`src/rtl/prio_enc_pkg.sv`:
```
// prio_enc_pkg: shared types and helpers for the serialising priority encoder.
// Holds the two-state FSM encoding and the index-width derivation.
package prio_enc_pkg;

  typedef enum logic {
    IDLE = 1'b0,
    EMIT = 1'b1
  } state_t;

  // Width of an index into an n-bit request vector (n is 2..64, so never 0).
  function automatic int idx_w(input int n);
    return $clog2(n);
  endfunction

endpackage

```
`src/rtl/prio_find.sv`:
```
// prio_find: combinational priority finder over a request vector.
// Reports the winning index (highest or lowest set bit per MSB_PRIO),
// whether any bit is set, and whether exactly one bit is set.
module prio_find
  import prio_enc_pkg::*;
#(
  parameter int N        = 8,
  parameter int MSB_PRIO = 1,
  localparam int W       = idx_w(N)
) (
  input  logic [N-1:0] i_req,
  output logic [W-1:0] o_idx,
  output logic         o_any,
  output logic         o_one
);

  // Scan order makes the last hit the winner: ascending for MSB priority,
  // descending for LSB priority. Index is 0 when nothing is set.
  always_comb begin
    o_idx = '0;
    if (MSB_PRIO != 0) begin
      for (int i = 0; i < N; i++) begin
        if (i_req[i]) o_idx = i[W-1:0];
      end
    end else begin
      for (int i = N - 1; i >= 0; i--) begin
        if (i_req[i]) o_idx = i[W-1:0];
      end
    end
    o_any = |i_req;
    o_one = o_any && ((i_req & (i_req - N'(1))) == '0);
  end

endmodule

```
`src/rtl/prio_encoder_ser.sv`:
```
// prio_encoder_ser: accepts a multi-hot request vector and emits the index of
// every set bit, one beat per cycle, in priority order (valid/ready on both
// sides). An all-zero vector produces a single "none" beat.
// Optional feature: define PRIO_ENC_FLUSH_EN to add a flush input that aborts
// the vector being emitted.
module prio_encoder_ser
  import prio_enc_pkg::*;
#(
  parameter int N        = 8,
  parameter int MSB_PRIO = 1,
  localparam int W       = idx_w(N)
) (
  input  logic         clk,
  input  logic         rst,
`ifdef PRIO_ENC_FLUSH_EN
  input  logic         flush,
`endif
  input  logic         in_valid,
  output logic         in_ready,
  input  logic [N-1:0] in_req,
  output logic         out_valid,
  input  logic         out_ready,
  output logic [W-1:0] out_idx,
  output logic         out_last,
  output logic         out_none
);

  state_t       r_state;
  logic [N-1:0] r_mask;
  logic         r_out_valid;

  logic [W-1:0] w_idx;
  logic         w_any;
  logic         w_one;
  logic         w_flush;
  logic         w_hs;
  logic         w_last_hs;
  logic         w_accept;
  logic [N-1:0] w_clr;

`ifdef PRIO_ENC_FLUSH_EN
  assign w_flush = flush;
`else
  assign w_flush = 1'b0;
`endif

  prio_find #(
    .N       (N),
    .MSB_PRIO(MSB_PRIO)
  ) u_find (
    .i_req(r_mask),
    .o_idx(w_idx),
    .o_any(w_any),
    .o_one(w_one)
  );

  // Beat fields follow the residual mask; they cannot change while a beat is
  // stalled because the mask only moves on a handshake. An empty mask while
  // valid can only be the single beat of an all-zero vector.
  assign out_valid = r_out_valid;
  assign out_idx   = w_idx;
  assign out_last  = r_out_valid & (w_one | ~w_any);
  assign out_none  = r_out_valid & ~w_any;

  assign w_hs      = r_out_valid & out_ready;
  assign w_last_hs = w_hs & out_last;
  assign w_clr     = N'(1) << w_idx;

  // A new vector is taken when idle, or when the last beat leaves this cycle.
  assign in_ready  = ~rst & ~w_flush & ((r_state == IDLE) | w_last_hs);
  assign w_accept  = in_valid & in_ready;

  // FSM and residual mask: reset, then flush, then accept, then beat retire.
  always_ff @(posedge clk) begin
    if (rst) begin
      r_state     <= IDLE;
      r_mask      <= '0;
      r_out_valid <= 1'b0;
    end else if (w_flush && (r_state == EMIT)) begin
      r_state     <= IDLE;
      r_mask      <= '0;
      r_out_valid <= 1'b0;
    end else if (w_accept) begin
      r_state     <= EMIT;
      r_mask      <= in_req;
      r_out_valid <= 1'b1;
    end else if (w_last_hs) begin
      r_state     <= IDLE;
      r_mask      <= '0;
      r_out_valid <= 1'b0;
    end else if (w_hs) begin
      r_mask      <= r_mask & ~w_clr;
    end
  end

endmodule

```
`config.mk`:
```
export PLATFORM = ihp-sg13g2
export DESIGN_NAME = prio_encoder_ser
export DESIGN_NICKNAME = d
export VERILOG_FILES = /design/src/rtl/prio_enc_pkg.sv /design/src/rtl/prio_find.sv /design/src/rtl/prio_encoder_ser.sv
export SDC_FILE = /design/constraint.sdc
export NUM_CORES = 1
export LEC_CHECK = 0
export BUFFER_PORTS_ARGS = -buffer_cell sg13g2_buf_2
export CAP_MARGIN = 20
export CORE_AREA = 22 22 85 88
export CTS_BUF_LIST = sg13g2_buf_8
export CTS_CLUSTER_DIAMETER = 150
export DETAILED_ROUTE_END_ITERATION = 8
export DIE_AREA = 0 0 107 110
export GPL_TIMING_DRIVEN = 0
export PLACE_DENSITY = 0.49
export SETUP_SLACK_MARGIN = 0.3
export SLEW_MARGIN = 5
export SYNTH_ARGS = -nofsm -noshare
export SYNTH_HDL_FRONTEND = slang
export SYNTH_SLANG_ARGS = --single-unit
export TNS_END_PERCENT = 1
```
`constraint.sdc`:
```
create_clock -name clk -period 1.2 [get_ports clk]
set_input_delay 0.36 -clock clk [delete_from_list [all_inputs] [get_ports clk]]
set_output_delay 0.36 -clock clk [all_outputs]
set_load 0.1 [all_outputs]
```
==> results of run 1 <==
## cell usage after synthesis
master | number | area (µm²)
buf_4 | 1 | 14.5
and2_1 | 1 | 9.07
tiehi | 1 | 7.26
nor2_1 | 8 | 58.1
nand3_1 | 3 | 27.2
nand3b_1 | 1 | 12.7
nor3_1 | 5 | 45.4
nor4_2 | 2 | 43.5
nand2_1 | 7 | 50.8
nand4_1 | 2 | 21.8
o21ai_1 | 8 | 72.6
inv_1 | 10 | 54.4
dlygate4sd2_1 | 1 | 14.5
nor2b_1 | 6 | 54.4
dfrbpq_1 | 9 | 441
a21oi_1 | 7 | 63.5
and3_1 | 2 | 25.4
or2_1 | 3 | 27.2
nor2_2 | 1 | 10.9
mux2_1 | 6 | 109
a21o_1 | 2 | 25.4
a21oi_2 | 1 | 14.5
nor4_1 | 1 | 10.9
nand2b_1 | 1 | 9.07
a221oi_1 | 1 | 14.5
## tightest hold or removal path, delay by kind of cell, from the launching register on
| kind | cells | cell delay, ns |
|---|---|---|
| simple gates | 1 | 0.05 |
| flops | 1 | 0.21 |
| compound gates | 1 | 0.05 |
## what timing repair did
item | 4_1_cts | 5_1_grt
endpoints found under the setup margin | 16 | 16
setup buffers | 15 | 6
resized for setup | 22 | 4
pin swaps | 13 | 9
## power breakdown
group	total, µW	switching (µW)	internal, µW
sequential	472	27.3	444
combinational	400	234	166
clock	277	90.2	187
total	1150	351	797
## how the worst min path moves through the flow
stage / start / depth (start not counted) / to / slack, ns
global placement: r_mask[1]$_SDFFE_PP0P_ / 2 / r_mask[1]$_SDFFE_PP0P_ / 0.36
CTS: r_mask[1]$_SDFFE_PP0P_ / 2 / r_mask[1]$_SDFFE_PP0P_ / 0.35
finish: r_mask[1]$_SDFFE_PP0P_ / 2 / r_mask[1]$_SDFFE_PP0P_ / 0.35
floorplan: r_mask[1]$_SDFFE_PP0P_ / 2 / r_mask[1]$_SDFFE_PP0P_ / 0.32
global route: r_mask[1]$_SDFFE_PP0P_ / 2 / r_mask[1]$_SDFFE_PP0P_ / 0.38
detailed placement: r_mask[1]$_SDFFE_PP0P_ / 2 / r_mask[1]$_SDFFE_PP0P_ / 0.37
## area by class of cell
type                    instances  area (µm²)  share of cell area, %
inverters                      10        54.4                   2.95
clock inverters                 1        5.44                  0.295
flip-flops and latches          9         454                   24.6
tie cells                       9        65.3                   3.54
repair buffers                 40         421                   22.8
plain buffers                   2        29.0                   1.57
clock buffers                   3        70.8                   3.84
multi-input cells              68         744                   40.4
## layer usage
metal / routed length, µm / GRT usage [%] / up-vias
Metal1: - / - / 411
Metal2: 1670 / 9.80 / 328
Metal3: 1340 / 5.64 / 8
Metal4: 27 / 0 / 0
Metal5: 0 / 0 / -
## kinds of logic (layout without fill, tap and decap cells)
kind of cell	after synthesis	after routing	synth area share [%]
compound gates	19	19	15.4
buf+inv	12	56	6.74
flops	9	9	35.6
mux	6	6	8.80
other cells	1	9	0.587
simple gates	43	43	32.8
## registers in the layout, summed over array words and instances (netlist names)
name / cells
out_valid: 1
r_mask: 8
## metrics by stage
| stage | worst slack [ns] | hold slack, ns | utilization [%] | instances |
|---|---|---|---|---|
| finish | -0.158 | 0.349 | 45.6 | 142 |
| global placement | -0.251 | 0.361 | 36.4 | 116 |
| CTS | -0.125 | 0.350 | 44.1 | 136 |
| global route | -0.222 | 0.381 | 45.6 | 142 |
| detailed placement | -0.362 | 0.365 | 36.6 | 117 |
| floorplan | -0.385 | 0.321 | - | 98 |
==> flow_summary.yaml, run 1 <==
clocking:
  cts_htree_levels: 1
  clkTransAtPathRegs_ns: 0.03
  clk_latency_ns: 0.13
  cts-hold-fix-buffers: 0
  tritoncts: "done"
  cts_root_buffer: "buf_8"
  cts.sinks: 9
  cts_inserted_buffers: 3
  cts.path.max_buffers: 2
sta:
  worst-slew-pin-transition_ns: 0.216
  finClkSkew_ns: 0.00122
  slew_headroom_pct: 91.4
  finalCriticalPeriod_ns: 1.36
  report.final.slew_viol_count: 0
  fmax_ghz: 0.736
  finalSetupViolations: 12
  rsz0062_at_grt: "yes"
  drv_fanout: 0
  fin_crit_sh_pct: 113
  setup_tns_ns: -0.862
  layout_setup_ws_ns: -0.158
  timing_hold_violations_final: 0
finish:
  layout_common_cells: "19 x buf_1, 14 x buf_2, 11 x inv_1"
  n_fill_cell: 266
  nets: 155
  final_area_um2: 1840
  final_common_cell: "buf_1"
  syn_to_final_growth_pct: 49.0
  drive_gt1_share_pct: 30.3
  diodes: 0
critical_path:
  ff2ff_setup_slack_ns: -0.14
  cp-end-kind: "output port"
  critPathMaxFanout: 7
  worstSetupStartpointType: "flop"
  cp_common_cell: "nor2_2"
  critPathKind: "flop to output port"
  worst-path-buf-inv: 3
  cp.depth: 8
  ff2ff_path_depth: 14
  endpoint: "in_ready"
  cp_data_required_time_ns: 0.84
  startpoint: "r_mask[2]$_SDFFE_PP0P_"
  reg2reg_from: "r_mask[2]$_SDFFE_PP0P_"
  r2r-end: "r_mask[1]$_SDFFE_PP0P_"
  critical_path.cell_chain: "buf_1, nor3_2, a221oi_1, buf_2, nor2_2, a21oi_2, nor2_2, buf_8"
  slowest_delay_ns: 0.22
  cp.arrival_ns: 1.00
  worst_path_dominant_cell_family: "buffers and inverters"
  worst_path_max_delay_cell: "dfrbpq_2"
routing:
  avgViaCountPerCell: 5.26
  avgRoutedWirePerCell_um: 21.4
  wl_mm: 3.03
  ant_nets: 0
  drc: 0
  drt-initial-drc-count: 36
  firstDrtPassIters: 4
  vias: 747
power_and_ir_drop:
  p_leak_uw: 0.146
  p_total_uw: 1150
  peakVddDrop_mv: 2.84
  p_per_area_nw_per_um2: 623
synth:
  avgSynthCellArea_um2: 13.7
  synthCells: 90
  ys_seq_area_share_pct: 35.6
  ys_warn_count: 1
  ys_ff_latch: 9
  synth_area_um2: 1240
  synthDistinctLibCells: 25
global_route:
  grt_pass1_vias: 727
  grt_pass1_wl_mm: 4.67
  overflow: 0
  antenna_found_initial: 0
  grt_max_degree: 9
  grt_use_total_pct: 3.75
outcome:
  status: "complete, but fails checks"
  violations: "negative setup slack"
floorplan:
  pin_count: 19
  start_util_pct: 30.6
  num_rows: 17
  taps: 0
  coreArea_um2: 4040
  die_w_um: 107
  die_y_um: 110
  die-area_um2: 11800
min_path:
  hold_class: "flop to flop"
flow_run:
  drv_cap: 0
place:
  place.gp.congestion: 0.473
  dp.final_hpwl_mm: 2.13
  place_area_um2: 1480
  port_buffers: 18
Note: power is estimated with default switching activity, not from simulation.
==> run 2, diff against run 1 <==
==> constraint.sdc (replaced) <==
create_clock -name clk -period 1.2 [get_ports clk]
set_input_delay 0.36 -clock clk [delete_from_list [all_inputs] [get_ports clk]]
set_output_delay 0.36 -clock clk [all_outputs]
set_load 0.02 [all_outputs]
==> run 2 against run 1 <==
Against the previous run: sequential share of layout area grew 2.3 points; sequential power is essentially flat; highest routed layer unchanged; cell count shrank 7.7%; the flow still finishes with violations (negative setup slack); global-route usage is the same; power shrank 13%; die area is the same; worst hold slack lost 0.0058 ns; routed wire length shrank 3.3%.
==> flow_summary.yaml, run 2 (synthesized netlist as in run 1, its figures left out) <==
outcome:
  status: "complete, but fails checks"
  violations: "negative setup slack"
power_and_ir_drop:
  p_leak_uw: 0.153
  power_frac_seq_pct: 47.4
  p_comb_share_pct: 25.1
  p_per_area_nw_per_um2: 586
  swShare_pct: 23.8
  peakVddDrop_mv: 3.18
  internal_power_uw: 757
  p_sw_uw: 237
  clockPowerShare_pct: 27.4
  p_total_uw: 995
finish:
  layout_common_cells: "19 x buf_2, 10 x inv_1, 9 x dfrbpq_2, 9 x tiehi"
  regMostFlops: "r_mask"
  final_area_um2: 1700
  drive_gt1_share_pct: 34.4
  fin_cells: 131
  largest_reg_flops: 8
  final_common_cell: "buf_2"
  syn_to_final_growth_pct: 37.2
  diodes: 0
  nets: 144
routing:
  vias: 709
  drc: 0
  wl_mm: 2.93
  metal3_length_mm: 1.20
  drt-metal2-wl_mm: 1.61
  ant_nets: 0
  firstDrtPassIters: 2
  metal4_length_um: 120
  avgRoutedWirePerCell_um: 22.4
  drt-initial-drc-count: 30
  avgViaCountPerCell: 5.41
critical_path:
  worstSetupStartpointType: "flop"
  slowest_delay_ns: 0.22
  startpoint: "r_mask[2]$_SDFFE_PP0P_"
  critical_path.cell_chain: "a21oi_2, a221oi_1, buf_2, nor2_2, a21oi_2, nor2_2, buf_8"
  worst_path_dominant_cell_family: "compound AO/OA/AOI/OAI gates"
  cp-end-kind: "output port"
  cp.arrival_ns: 0.97
  cp_data_required_time_ns: 0.84
  critPathMaxFanout: 6
  worst_path_max_delay_cell: "dfrbpq_2"
  worst-path-buf-inv: 2
  reg2reg_from: "r_mask[1]$_SDFFE_PP0P_"
  critPathKind: "flop to output port"
clocking:
  cts.sinks: 9
  cts-hold-fix-buffers: 0
  clkTransAtPathRegs_ns: 0.03
  cts.path.max_buffers: 2
  clk_latency_ns: 0.12
  cts_inserted_buffers: 3
  cts_root_buffer: "buf_8"
  tritoncts: "done"
  cts_htree_levels: 1
place:
  dp.final_hpwl_mm: 2.23
  port_buffers: 18
  dp_cells: 117
  place_area_um2: 1500
  place.gp.congestion: 0.499
sta:
  fin_crit_sh_pct: 111
  fmax_ghz: 0.751
  worst-slew-pin-transition_ns: 0.176
  finalCriticalPeriod_ns: 1.33
  slew_headroom_pct: 93.0
  report.final.slew_viol_count: 0
  layout_setup_ws_ns: -0.131
  timing_hold_violations_final: 0
  finalSetupViolations: 4
  setup_tns_ns: -0.272
  drv_fanout: 0
  finClkSkew_ns: 0.000184
  whs_ns: 0.343
  rsz0062_at_grt: "yes"
min_path:
  hold_class: "flop to flop"
  worstHoldStart: "r_mask[1]$_SDFFE_PP0P_"
flow_run:
  drv_cap: 0
floorplan:
  pin_count: 19
  die-area_um2: 11800
  die_y_um: 110
  taps: 0
  die_w_um: 107
  coreArea_um2: 4040
  start_util_pct: 30.6
  num_rows: 17
global_route:
  antenna_found_initial: 0
  grt_pass1_wl_mm: 4.63
  grt_max_degree: 9
  grt_use_total_pct: 3.75
  overflow: 0
  grt_pass1_vias: 732
-- run 2: cell count changes in the layout (fill, tap and decap cells not counted) --
cell      delta
nor3_2       -1
nor3_1       +1
inv_1        -1
dfrbpq_1     -2
buf_2        +5
buf_1       -11
inv_2        +1
buf_8        -4
buf_4        -1
dfrbpq_2     +2
-- run 2: layout make-up --
| class | count | area (µm²) |
|---|---|---|
| plain buffers | 2 | 29.0 |
| clock buffers | 3 | 70.8 |
| clock inverters | 1 | 5.44 |
| fillers | 266 | 2340 |
| inverters | 10 | 56.2 |
| multi-input cells | 68 | 737 |
| flip-flops and latches | 9 | 457 |
| tie cells | 9 | 65.3 |
| repair buffers | 29 | 278 |
-- run 2: worst paths after layout --
kind,end,slack [ns],cells past startpoint
setup / recovery,in_ready,-0.13,7
hold / removal,r_mask[1]$_SDFFE_PP0P_,0.34,2
setup reg to reg,r_mask[3]$_SDFFE_PP0P_,0.05,7
hold reg to reg,r_mask[1]$_SDFFE_PP0P_,0.34,2
-- run 2: power by group through the flow --
stage               sequential [µW]  combinational (µW)  clock (µW)
finish                          472                 250         273
global route                    475                 277         300
CTS                             471                 246         282
detailed placement              470                 212           0
global placement                470                 208           0
floorplan                       465                 144           0
-- run 2: routing by layer --
layer	GRT usage, %	up-vias	share of wire (%)
Metal2	9.89	310	55
Metal1	-	387	-
Metal4	0.204	0	4.1
Metal3	5.41	12	41
Metal5	0	-	0
-- run 2: tightest hold or removal path, stage by stage, from the launching register on --
cell and delay (ns):
dfrbpq_2 0.21, nand4_1 0.05, o21ai_1 0.04
-- run 2: repair_timing --
action	4_1_cts	5_1_grt
endpoints found under the setup margin	16	15
resized for setup	10	3
setup buffers	8	2
pin swaps	13	14
-- run 2: through the flow --
step                      utilization [%]  setup slack, ns
after CTS                            41.4          -0.0985
after detailed placement             37.0          -0.0801
after global routing                 42.0           -0.194
after floorplan                         -           0.0962
final                                42.0           -0.131
after global placement               36.8           -0.137
==> run 3, diff against run 2 <==
Settings changed: PLACE_DENSITY 0.49 to 0.47, SYNTH_HIERARCHICAL set to 1.
==> run 3 against run 2 <==
Against the previous run: the run still ends with negative setup slack unresolved; worst hold slack got worse by 0.019 ns; die area did not move; fmax fell by 18%; final area fell by 6.7%; sequential power fell by 3%; flip-flop and latch count did not move; synthesized cell count fell by 5.6%; global-route usage fell by 0.49 points; count of clock-buffer cells in the layout did not move; core utilization fell by 2.8 points; cell count fell by 3.8%; power fell by 2.1%; critical path type unchanged; largest cell class unchanged.
==> flow_summary.yaml, run 3 <==
finish:
  diodes: 0
  fin_util_pct: 39.2
  nets: 139
  regMostFlops: "r_mask"
  largest_reg_flops: 8
  drive_gt1_share_pct: 30.2
  layout_common_cells: "17 x inv_1, 17 x buf_2, 11 x nand4_1, 11 x buf_1, 10 x o21ai_1"
  syn_to_final_growth_pct: 38.1
  final_area_um2: 1580
  fin_cells: 126
sta:
  fin_crit_sh_pct: 135
  drv_fanout: 0
  finalCriticalPeriod_ns: 1.62
  layout_setup_ws_ns: -0.418
  report.final.slew_viol_count: 0
  finClkSkew_ns: 0.000499
  slew_headroom_pct: 88.9
  timing_hold_violations_final: 0
  rsz0062_at_grt: "yes"
  setup_tns_ns: -3.05
  finalSetupViolations: 13
  worst-slew-pin-transition_ns: 0.279
  fmax_ghz: 0.618
synth:
  synth_area_um2: 1150
  synthCells: 85
  synth_commonest_cells: "16 x inv_1, 11 x nand4_1, 10 x o21ai_1, 9 x dfrbpq_1, 8 x nand3_1"
  ys_seq_area_share_pct: 38.4
  ys_ff_latch: 9
  avgSynthCellArea_um2: 13.5
  synth_area_leaders: "dfrbpq_1 38%, nand4_1 10%, o21ai_1 7.9%"
  ys_warn_count: 4
  yosys.area.top_type: "dfrbpq_1"
  synth_ff_type: "dfrbpq_1"
  synth.top_cell.area_share_pct: 38.4
  synthDistinctLibCells: 23
  synthMostInstantiatedCell: "inv_1"
min_path:
  hold_depth: 2
  hold_class: "flop to flop"
  worstHoldStart: "r_mask[3]$_SDFFE_PP0P_"
global_route:
  grt_pass1_wl_mm: 4.16
  grt_pass1_vias: 693
  grt_max_degree: 9
  antenna_found_initial: 0
  overflow: 0
  grt_use_total_pct: 3.25
routing:
  drt-metal2-wl_mm: 1.44
  wl_mm: 2.54
  metal4_length_um: 58
  firstDrtPassIters: 6
  drc: 0
  avgRoutedWirePerCell_um: 20.1
  drt-initial-drc-count: 40
  vias: 674
  metal3_length_mm: 1.04
  ant_nets: 0
  avgViaCountPerCell: 5.35
power_and_ir_drop:
  p_leak_uw: 0.157
  peakVddDrop_mv: 4.72
  p_per_area_nw_per_um2: 615
place:
  dp.final_hpwl_mm: 2.00
  dp_cells: 112
  port_buffers: 18
  preCtsSetupSlack_ns: -0.370
  place_area_um2: 1390
  place.gp.congestion: 0.473
critical_path:
  cp_data_required_time_ns: 0.84
  worstSetupStartpointType: "flop"
  cp.arrival_ns: 1.26
  reg2reg_from: "r_mask[2]$_SDFFE_PP0P_"
  startpoint: "r_mask[2]$_SDFFE_PP0P_"
  critPathMaxFanout: 6
  ff2ff_path_depth: 10
  critPathKind: "flop to output port"
  cp-end-kind: "output port"
floorplan:
  pin_count: 19
  start_util_pct: 28.4
  num_rows: 17
  coreArea_um2: 4040
  die-area_um2: 11800
  taps: 0
  die_w_um: 107
  die_y_um: 110
clocking:
  cts.path.max_buffers: 2
  cts_inserted_buffers: 3
  cts_root_buffer: "buf_8"
  clk_latency_ns: 0.12
  cts_htree_levels: 1
  clkTransAtPathRegs_ns: 0.02
  cts.sinks: 9
  tritoncts: "done"
outcome:
  status: "complete, but fails checks"
  violations: "negative setup slack"
flow_run:
  drv_cap: 0
-- run 3: worst paths after layout --
check / end / slack [ns]
max: in_ready / -0.42
min: r_mask[3]$_SDFFE_PP0P_ / 0.32
max reg2reg: r_mask[7]$_SDFFE_PP0P_ / -0.24
min reg2reg: r_mask[3]$_SDFFE_PP0P_ / 0.32
-- run 3: cells by family after synthesis --
group / count (synthesis) / share of synthesized area (%)
buffers and inverters: 19 / 11.2
XOR/XNOR: 2 / 2.53
other: 1 / 0.633
AND/OR/NAND/NOR: 38 / 33.2
flip-flops: 9 / 38.4
AO/OA/AOI/OAI: 16 / 13.9
-- run 3: repair_timing --
| action | CTS | global route |
|---|---|---|
| setup buffers | 7 | 3 |
| resized for setup | 5 | 3 |
| pin swaps | 4 | 7 |
| hold buffers | 0 | 0 |
| setup endpoints to repair | 15 | 15 |
| gates cloned | 0 | 0 |
-- run 3: final cells by class --
class | instances | area (µm²)
fill | 284 | 2460
multi-input combinational | 56 | 582
sequential | 9 | 454
timing repair buffer | 29 | 272
inverter | 16 | 87.1
clock buffer | 3 | 70.8
tie | 9 | 65.3
buffer | 3 | 47.2
clock inverter | 1 | 5.44
-- run 3: where the power goes --
group          total (µW)  internal (µW)  switching (µW)
clock network         265            186            78.7
registers             460            440            19.8
logic                 249            115             135
total                 974            741             233
-- run 3: per-layer routing --
layer	global-route usage, %	up-vias	part of all wire (%)
Metal5	0	-	0
Metal2	8.70	286	57
Metal1	-	372	-
Metal4	0	0	2.3
Metal3	4.75	16	41
-- run 3: stage by stage --
step	hold WS, ns	total power (µW)
2_1_floorplan	0.285	598
3_3_place_gp	0.323	666
3_5_place_dp	0.326	668
4_1_cts	0.333	968
5_1_grt	0.348	1020
6_report	0.324	974
-- run 3: critical path: stages, from the launching register on --
cell,delay [ns]
dfrbpq_2,0.20
nor3_2,0.15
nand4_1,0.11
and2_1,0.11
a221oi_1,0.13
nand2b_1,0.11
a21o_1,0.12
nor2b_2,0.12
buf_8,0.08
